--- src/rtl/cla8_operand_loader.sv ---
// cla8_operand_loader: serial LSB-first frame receiver presenting A/B/cin to the CLA8 adder core.
// Ports: clk/rst_n (async active-low); ser_data/ser_valid/ser_start in, ser_ready out (serial side);
//        a/b/cin/op_valid out, op_ready in (operand handshake); frame_err one-cycle restart pulse.
module cla8_operand_loader #(
    parameter int WIDTH = 8
) (
    input  logic             clk,
    input  logic             rst_n,
    input  logic             ser_data,
    input  logic             ser_valid,
    input  logic             ser_start,
    output logic             ser_ready,
    output logic [WIDTH-1:0] a,
    output logic [WIDTH-1:0] b,
    output logic             cin,
    output logic             op_valid,
    input  logic             op_ready,
    output logic             frame_err
);
    localparam int FL = 2*WIDTH+1;
    localparam int CW = $clog2(2*WIDTH+2);
    // DRAIN is the HOLD->IDLE cycle that keeps ser_ready low after consumption.
    typedef enum logic [1:0] {IDLE, SHIFT, HOLD, DRAIN} state_t;
    state_t          state_q, state_d;
    logic [CW-1:0]   cnt_q, cnt_d;
    logic [FL-1:0]   sr_q, sr_d;
    logic [WIDTH-1:0] a_q, a_d, b_q, b_d;
    logic            cin_q, cin_d, err_q, err_d;
    logic            accept;
    logic [FL-1:0]   sr_shift;
    assign ser_ready = (state_q == IDLE) || (state_q == SHIFT);
    assign op_valid  = state_q == HOLD;
    assign accept    = ser_valid && ser_ready;
    // Right shift: after 2*WIDTH+1 shifts the first bit received sits at index 0.
    assign sr_shift  = {ser_data, sr_q[FL-1:1]};
    assign a         = a_q;
    assign b         = b_q;
    assign cin       = cin_q;
    assign frame_err = err_q;
    always_comb begin
        state_d = state_q;
        cnt_d   = cnt_q;
        sr_d    = sr_q;
        a_d     = a_q;
        b_d     = b_q;
        cin_d   = cin_q;
        err_d   = 1'b0;
        case (state_q)
            IDLE: if (accept && ser_start) begin
                sr_d    = sr_shift;
                cnt_d   = CW'(1);
                state_d = SHIFT;
            end
            SHIFT: if (accept) begin
                sr_d = sr_shift;
                if (ser_start) begin
                    err_d = 1'b1;
                    cnt_d = CW'(1);
                end else if (cnt_q == CW'(FL-1)) begin
                    a_d     = sr_shift[WIDTH-1:0];
                    b_d     = sr_shift[2*WIDTH-1:WIDTH];
                    cin_d   = sr_shift[FL-1];
                    cnt_d   = '0;
                    state_d = HOLD;
                end else begin
                    cnt_d = cnt_q + 1'b1;
                end
            end
            HOLD: if (op_ready) state_d = DRAIN;
            default: state_d = IDLE;
        endcase
    end
    always_ff @(posedge clk or negedge rst_n) begin
        if (!rst_n) begin
            state_q <= IDLE;
            cnt_q   <= '0;
            sr_q    <= '0;
            a_q     <= '0;
            b_q     <= '0;
            cin_q   <= 1'b0;
            err_q   <= 1'b0;
        end else begin
            state_q <= state_d;
            cnt_q   <= cnt_d;
            sr_q    <= sr_d;
            a_q     <= a_d;
            b_q     <= b_d;
            cin_q   <= cin_d;
            err_q   <= err_d;
        end
    end
endmodule

--- config.mk ---
export PLATFORM = ihp-sg13g2
export DESIGN_NAME = cla8_operand_loader
export DESIGN_NICKNAME = d
export VERILOG_FILES = /design/src/rtl/cla8_operand_loader.sv
export SDC_FILE = /design/constraint.sdc
export NUM_CORES = 1
export LEC_CHECK = 0
export BUFFER_PORTS_ARGS = -buffer_cell sg13g2_buf_2
export CAP_MARGIN = 20
export CORE_ASPECT_RATIO = 0.8
export CORE_UTILIZATION = 45
export DETAILED_ROUTE_END_ITERATION = 7
export GPL_TIMING_DRIVEN = 0
export PLACE_DENSITY_LB_ADDON = 0.08
export SLEW_MARGIN = 20
export SYNTH_ARGS = -nofsm -noshare
export SYNTH_HDL_FRONTEND = slang
export SYNTH_SLANG_ARGS = --single-unit
export TNS_END_PERCENT = 20
--- constraint.sdc ---
create_clock -name clk -period 1.1 [get_ports clk]
set_clock_uncertainty 0.1 [all_clocks]
set_input_delay 0.22 -clock clk [delete_from_list [all_inputs] [get_ports clk]]
set_output_delay 0.22 -clock clk [all_outputs]
set_load 0.05 [all_outputs]
==> results of run 1 <==
==> routing by layer <==
layer   track usage (%)  routed length, um
Metal2            13.46               2610
Metal3            8.689               2235
Metal4                0                105
Metal5                0                  0
==> tightest hold or removal path: stages <==
cell and delay, ps:
buf_2 60, nand2_1 30, o21ai_1 40
==> kinds of logic after synthesis <==
family | count (synthesis) | synth area share [%]
muxes | 33 | 19.76
buffers and inverters | 7 | 3.331
AOI/OAI and AO/OA | 10 | 3.271
and+or+nand+nor | 28 | 8.942
DFF | 41 | 64.70
==> cells in the final DEF, fill, tap and decap left out, types with 4 or more instances in the layout <==
cell       n
buf_2     31
buf_1     18
buf_8      4
mux2_1    25
buf_4      9
inv_1     10
dfrbpq_2   6
mux2_2     8
o21ai_1    4
nand2_1    6
dfrbpq_1  35
==> final timing paths <==
path,startpoint,to,depth (start not counted)
hold / removal,op_ready,state_q[0]$_DFFE_PN0P_,3
setup reg to reg,cnt_q[3]$_DFFE_PN0P_,b[3]$_DFFE_PN0P_,8
max in group asynchronous,rst_n,cnt_q[2]$_DFFE_PN0P_,3
setup / recovery,cnt_q[3]$_DFFE_PN0P_,b[3]$_DFFE_PN0P_,8
min in group asynchronous,rst_n,sr_q[15]$_DFFE_PN0P_,2
hold reg to reg,state_q[1]$_DFFE_PN0P_,state_q[0]$_DFFE_PN0P_,1
==> sequential cells by signal (all words and copies together), names as in the netlist <==
signal and count:
sr_q 16, cnt_q 5, frame_err 1, b 8, a 8, cin 1, state_q 2
==> area by class of cell <==
class	instances	area, sq um
plain buffers	4	101.6
clock buffers	9	130.6
clock inverters	7	38.10
fillers	340	2772
inverters	3	16.33
multi-input cells	71	999.7
flip-flops and latches	41	2019
repair buffers	52	540.7
==> report_power, final <==
part,internal (uW),switching [uW]
clock network,319,340
registers,2650,201
logic,386,443
==> repair_timing <==
action | in CTS | in global routing
endpoints found under the setup margin | 26 | 29
pin swaps | 4 | 2
resized for setup | 21 | 4
setup buffers | 17 | 2
==> metrics by stage <==
step | power [uW] | hold WS (ps) | cells | setup WS (ps)
after floorplan | 3401 | 179.2 | 119 | 12.07
after global placement | 3632 | 198.1 | 144 | -143.1
after detailed placement | 3657 | 206.3 | 154 | -711.9
after CTS | 4376 | 41.50 | 185 | -72.34
after global routing | 4540 | 60.52 | 187 | -125.3
final | 4338 | 57.79 | 187 | -79.65
==> metrics.yaml, run 1 <==
drtPass1Iterations: 4
nWellTaps: 0
vdd_drop_max_v: 0.007621
port-buffer-count: 25
min_path_type: "in2reg"
finalSetupTns_ps: -1110
grt_usage_pct: 5.421
postLayoutCellArea_sq_um: 3847
setup_slack_ps: -79.65
outcome: "finished, violations left"
synthCells: 119
place_congestion: 0.5176
violations: "setup timing"
cts_max_path_buffers: 2
syn-num-nets: 125
clkLatencyLatePin_ps: 220
dpl.hpwl_um: 3365
layout.nets: 188
synth_seq_cells: 41
ff2ff_setup_slack_ps: -80
initial_core_util_pct: 46.90
grt_pass1_wl_um: 8121
critPathMaxFanout: 8
drive_gt1_share_pct: 37.43
clk_pin_slew_ps: 40
drc: 0
via_per_inst: 5.973
drv_fanout: 0
syn_area_per_cell_sq_um: 26.09
grt_pass1_vias: 1233
rows: 19
critPathTopFamily: "simple AND/OR/NAND/NOR gates"
area_growth_pct: 23.90
cts_root_buf: "buf_4"
dieArea_sq_um: 13970
wl_um: 4951
hold_viol_final: 0
grt_max_degree: 9
power_leakage_uw: 0.2023
fmax_ghz: 0.8477
die_h_um: 109.3
drt_iter0_drc: 45
grt_remaining_overflow: 0
critical_path_class: "reg2reg"
synth.area.top_cells: "dfrbpq_1 65%, mux2_1 15%, mux2_2 5.1%"
cts_hold_buf: 0
tightestPinTransition_ps: 241.9
end_kind: "flop"
max-cap-violations: 0
slew_headroom_pct: 90.35
ys.flop_type: "dfrbpq_1"
final.min_clock_period_ps: 1180
num_vias: 1117
routedWlPerCell_um: 26.48
synth.top_cells.by_count: "41 x dfrbpq_1, 25 x mux2_1, 8 x mux2_2"
cp.arrival_ps: 1190
max_stage_delay_ps: 190
cts.sinks: 41
yosysTopAreaCell: "dfrbpq_1"
antenna_cells: 0
synth_most_common_cell: "dfrbpq_1"
rsz0062_at_grt: "true"
io_pins: 26
min_period_over_period_pct: 107.2
postLayoutCoreUtil_pct: 58.11
synth_top_area_share_pct: 64.70
maxSlewViolCount: 0
drtAntennaViolNets: 0
synth_cell_types: 25
power_density_nw_per_um2: 1128
cts_tree: "done"
critPathLaunchType: "flop"
cp_slowest_cell: "dfrbpq_2"
htreeDepth: 3
antenna_found_initial: 0
syn-cell-area_sq_um: 3104
place_area_sq_um: 3407
die_x_um: 127.9
yosysSeqAreaShare_pct: 64.70
cts_buffers: 9
yosys_warnings: 1
cp_common_cell: "buf_16"
core-area_sq_um: 6619
cp_num_buf_inv: 4
setup_violations: 20
worstPathCellList: "nor4_2 -> nand2_2 -> nor2b_2 -> buf_8 -> buf_16 -> buf_16 -> buf_16 -> mux2_1"
required_ps: 1110
(Power assumes the default switching activity.)
==> run 2, diff against run 1 <==
CORE_MARGIN = 25   (was not set)
==> metrics.yaml, run 2 (synthesis gave the netlist of run 1 again) <==
grt_pass1_vias: 1204  # -2.4%
dr_wl_metal3_um: 2427  # +8.6%
hold_viol_final: 0  # unchanged
clkLatencyLatePin_ps: 230  # about the same
max-cap-violations: 0  # unchanged
worstPathCellList: "nor4_2 -> nand2_2 -> nor2b_2 -> buf_8 -> buf_16 -> buf_2 -> mux2_2"
num_vias: 1081  # -3.2%
rsz0062_at_grt: "true"
grt_remaining_overflow: 0  # unchanged
drive_gt1_share_pct: 37.50  # +0.067 points
wl_um: 5194  # +4.9%
cts_tree: "done"
area_growth_pct: 24.14
die_h_um: 124.3  # +14%
htreeDepth: 3  # unchanged
tightestPinTransition_ps: 249.2  # +7.263 ps
rows: 19  # unchanged
dpl.hpwl_um: 3569  # +6.1%
max_stage_delay_ps: 200  # about the same
drtAntennaViolNets: 0  # unchanged
maxSlewViolCount: 0  # unchanged
antenna_found_initial: 0  # unchanged
finalSetupTns_ps: -2034  # -924.3 ps
clk_pin_slew_ps: 50  # about the same
final_common_cell: "dfrbpq_1"
io_pins: 26  # unchanged
cts.sinks: 41  # unchanged
antenna_cells: 0  # unchanged
dieArea_sq_um: 17760  # +27%
initial_core_util_pct: 46.90  # unchanged
cts_hold_buf: 0  # unchanged
layout.nets: 185  # -1.6%
drt_iter0_drc: 51  # +13%
wl_metal4_um: 3  # -97%
slew_headroom_pct: 90.06  # -0.29 points
setup_slack_ps: -131.3  # -51.64 ps
end_kind: "flop"
critPathLaunchType: "flop"
critPathMaxFanout: 5  # -3
drv_fanout: 0  # unchanged
core-area_sq_um: 6619  # unchanged
largest_reg_flops: 16  # unchanged
power_density_nw_per_um2: 1137  # +0.82%
min_period_over_period_pct: 111.9  # +4.7 points
final.min_clock_period_ps: 1231  # +51.64 ps
cp_slowest_cell: "dfrbpq_2"
cp.arrival_ps: 1250  # +60 ps
vdd_drop_max_v: 0.005686  # -25%
fmax_ghz: 0.8122  # -4.2%
outcome: "finished, violations left"
drc: 0  # unchanged
power_leakage_uw: 0.2005  # -0.92%
numPlacedInstances: 154  # unchanged
nWellTaps: 0  # unchanged
critical_path_class: "reg2reg"
grt_max_degree: 9  # unchanged
drtPass1Iterations: 4  # unchanged
place_ws_ps: -715.1  # -3.135 ps
routedWlPerCell_um: 28.23  # +6.6%
largest-register: "sr_q"
postLayoutCoreUtil_pct: 58.22  # +0.11 points
setup_violations: 19  # -5.0%
min_path_type: "in2reg"
violations: "setup timing"
cts_root_buf: "buf_4"
wl_metal2_um: 2763  # +5.9%
grt_pass1_wl_um: 8114  # about the same
cts_buffers: 9  # unchanged
die_x_um: 142.9  # +12%
cts_max_path_buffers: 2  # unchanged
via_per_inst: 5.875  # -1.6%
grt_usage_pct: 4.341  # -1.1 points
whs_ps: 51.48  # -6.314 ps
required_ps: 1110  # about the same
place_congestion: 0.5165  # -0.21%
port-buffer-count: 25  # unchanged
final_cell_mix: "35 x dfrbpq_1, 27 x buf_2, 25 x mux2_1, 18 x buf_1"
stdcell_count: 184  # -1.6%
run 2: report_power, final:
group	internal, uW	switching [uW]	total [uW]
combinational	400	451	851
clock	320	361	681
sequential	2650	203	2850
run 2: per-layer routing:
layer / part of all wire [%] / global-route usage [%]
Metal2: 53 / 10.41
Metal5: 0 / 0
Metal3: 47 / 7.242
Metal4: 0.058 / 0
run 2: final cells by class:
class	instances	area [sq um]
Sequential cell	41	2019
Clock buffer	9	130.6
Inverter	3	16.33
Multi-Input combinational cell	71	1007
Buffer	4	101.6
Clock inverter	7	38.10
Fill cell	344	2765
Timing Repair Buffer	49	540.7
run 2: worst paths after layout:
| path | startpoint | end | cells past startpoint | slack, ps |
|---|---|---|---|---|
| max in group asynchronous | rst_n | a[2]$_DFFE_PN0P_ | 3 | 270 |
| worst max register to register | cnt_q[1]$_DFFE_PN0P_ | a[2]$_DFFE_PN0P_ | 7 | -130 |
| min in group asynchronous | rst_n | sr_q[15]$_DFFE_PN0P_ | 2 | 310 |
| worst min register to register | state_q[1]$_DFFE_PN0P_ | state_q[0]$_DFFE_PN0P_ | 1 | 210 |
| worst max-delay path | cnt_q[1]$_DFFE_PN0P_ | a[2]$_DFFE_PN0P_ | 7 | -130 |
| worst min-delay path | op_ready | state_q[0]$_DFFE_PN0P_ | 3 | 50 |
run 2: per-stage QoR:
step                power [uW]  area [sq um]
finish                    4382          3854
global route              4567          3854
CTS                       4404          3848
detailed placement        3668          3407
global placement          3639          3335
floorplan                 3401          3108
run 2: what timing repair did:
| item | 4_1_cts | 5_1_grt |
|---|---|---|
| endpoints found under the hold margin | 0 | 0 |
| gates cloned | 0 | 0 |
| setup endpoints to repair | 27 | 31 |
| setup buffers | 24 | 0 |
| resized for setup | 20 | 7 |
| pin swaps | 7 | 7 |
run 2: critical path: cells and delay by family, from the launching register on:
family | cells | cell delay, ps
flip-flops | 1 | 200
buffers and inverters | 3 | 260
multiplexers | 1 | 190
AND/OR/NAND/NOR | 3 | 370
==> run 3, diff against run 2 <==
CORE_UTILIZATION = 40   (was 45)
RECOVER_POWER = 100   (was not set)
==> metrics.yaml, run 3 (synthesis gave the netlist of run 1 again) <==
tightestPinTransition_ps: 259.6  # +10.45 ps
largest-register: "sr_q"
rsz0062_at_grt: "true"
grt_max_degree: 9  # unchanged
power_density_nw_per_um2: 1133  # -0.35%
final_common_cell: "buf_1"
wl_metal2_um: 2689  # -2.7%
hold_depth: 3  # unchanged
drv_fanout: 0  # unchanged
final.min_clock_period_ps: 1198  # -32.88 ps
place_congestion: 0.5050  # -2.2%
wl_metal4_um: 30  # +900%
crit_cells: 7  # unchanged
final_cell_mix: "39 x buf_1, 37 x dfrbpq_1, 25 x mux2_1, 10 x inv_1, 10 x buf_4"
antenna_cells: 0  # unchanged
cp_common_cell: "buf_16"
num_vias: 1077  # -0.37%
cts.sinks: 41  # unchanged
swShare_pct: 22.94  # -0.21 points
wl_um: 5187  # -0.13%
violations: "setup timing"
layout.nets: 186  # +0.54%
grt_usage_pct: 4.017  # -0.32 points
via_per_inst: 5.822  # -0.91%
end_kind: "flop"
worstPathCellList: "nor4_2 -> nand2_2 -> nor2b_2 -> buf_8 -> buf_16 -> buf_16 -> mux2_1"
cts_max_path_buffers: 2  # unchanged
power.share.clock_pct: 15.4  # about the same
cts_root_buf: "buf_4"
setup_slack_ps: -98.41  # +32.88 ps
critPathLaunchType: "flop"
max_stage_delay_ps: 190  # about the same
grt_pass1_vias: 1203  # -0.083%
cts_hold_buf: 0  # unchanged
min_path_type: "in2reg"
port-buffer-count: 25  # unchanged
cp.arrival_ps: 1210  # -40 ps
seqPwrFrac_pct: 65.7  # +0.7 points
drive_gt1_share_pct: 24.32  # -13 points
finalSetupTns_ps: -1783  # +251.6 ps
area_growth_pct: 22.85
largest_reg_flops: 16  # unchanged
max-cap-violations: 0  # unchanged
initial_core_util_pct: 41.94  # -5.0 points
combPwrFrac_pct: 18.8  # -0.6 points
reg2regPathDepth: 7  # unchanged
nWellTaps: 0  # unchanged
antenna_found_initial: 0  # unchanged
cts_buffers: 9  # unchanged
cts_tree: "done"
clk_pin_slew_ps: 50  # about the same
slew_headroom_pct: 89.65  # -0.42 points
required_ps: 1110  # about the same
grt_remaining_overflow: 0  # unchanged
vdd_drop_max_v: 0.007830  # +38%
drt_iter0_drc: 38  # -25%
dieArea_sq_um: 19130  # +7.7%
drtAntennaViolNets: 0  # unchanged
htreeDepth: 3  # unchanged
hold_viol_final: 0  # unchanged
numPlacedInstances: 154  # unchanged
critical_path_class: "reg2reg"
routedWlPerCell_um: 28.04  # -0.67%
grt_pass1_wl_um: 8056  # -0.71%
stdcell_count: 185  # +0.54%
io_pins: 26  # unchanged
whs_ps: 52.55  # +1.068 ps
critPathTopFamily: "simple AND/OR/NAND/NOR gates"
p_total_uw: 4321  # -1.4%
p_int_uw: 3330  # -1.1%
p_switching_uw: 991.4  # -2.3%
cp_slowest_cell: "dfrbpq_2"
clkLatencyLatePin_ps: 230  # about the same
die_h_um: 128.8  # +3.6%
die_x_um: 148.5  # +3.9%
critPathMaxFanout: 8  # +3
drtPass1Iterations: 4  # unchanged
dpl.hpwl_um: 3505  # -1.8%
core-area_sq_um: 7403  # +12%
rows: 20  # +1
postLayoutCoreUtil_pct: 51.52  # -6.7 points
setup_violations: 27  # +8
fmax_ghz: 0.8344  # +2.7%
cp_num_buf_inv: 3  # unchanged
outcome: "finished, violations left"
drc: 0  # unchanged
min_period_over_period_pct: 108.9  # -3.0 points
dr_wl_metal3_um: 2468  # +1.7%
maxSlewViolCount: 0  # unchanged
power_leakage_uw: 0.2467  # +23%
==> run 3: cell types whose count changed in the layout (fill, tap and decap cells not counted) <==
cell	delta
nand2_2	+1
buf_1	+21
nor2b_2	-1
dfrbpq_2	-2
nor2b_1	+1
nor2_2	-2
nand2_1	-1
dfrbpq_1	+2
nor2_1	+2
buf_2	-20
==> run 3: area by class of cell <==
type	count	area, sq um
clock inverter	7	38.10
inverter	3	16.33
clock buffer	9	130.6
sequential	41	2016
multi-input combinational	71	999.7
buffer	3	97.98
timing repair buffer	51	515.3
fill	423	3589
==> run 3: worst reg2reg max path: cells and delay by family (launching register included) <==
| kind | cells | stage delay [ps] |
|---|---|---|
| simple gates | 3 | 390 |
| buf+inv | 3 | 250 |
| flops | 1 | 190 |
| mux | 1 | 150 |
==> run 3: power by group through the flow <==
stage / logic, uW / registers [uW] / clock network [uW]
global placement: 774 / 2870 / 0
detailed placement: 787 / 2870 / 0
CTS: 843 / 2860 / 686
global route: 883 / 2900 / 753
floorplan: 327 / 3070 / 0
finish: 813 / 2840 / 667
==> run 3: layer usage <==
| metal | share of wire, % | track usage (%) | up-vias |
|---|---|---|---|
| Metal1 | - | - | 583 |
| Metal2 | 52 | 9.237 | 489 |
| Metal3 | 48 | 7.077 | 5 |
| Metal4 | 0.58 | 0 | 0 |
| Metal5 | 0 | 0 | - |
==> run 3: timing repair <==
action	4_1_cts	5_1_grt
setup buffers	19	2
pin swaps	4	4
setup endpoints to repair	29	29
gates cloned	0	0
gates resized for setup	22	8
==> run 3: per-stage QoR <==
step	setup WS [ps]	cell area, sq um
3_5_place_dp	-728.3	3407
3_3_place_gp	-147.8	3335
6_report	-98.41	3814
4_1_cts	-85.29	3799
2_1_floorplan	12.07	3108
5_1_grt	-157.1	3814
==> run 3: worst paths after layout <==
path | startpoint | endpoint | slack, ps
setup / recovery | cnt_q[1]$_DFFE_PN0P_ | b[0]$_DFFE_PN0P_ | -100
hold / removal | op_ready | state_q[0]$_DFFE_PN0P_ | 50
setup reg to reg | cnt_q[1]$_DFFE_PN0P_ | b[0]$_DFFE_PN0P_ | -100
hold reg to reg | state_q[1]$_DFFE_PN0P_ | state_q[0]$_DFFE_PN0P_ | 220
max in group asynchronous | rst_n | a[3]$_DFFE_PN0P_ | 290
min in group asynchronous | rst_n | sr_q[4]$_DFFE_PN0P_ | 300
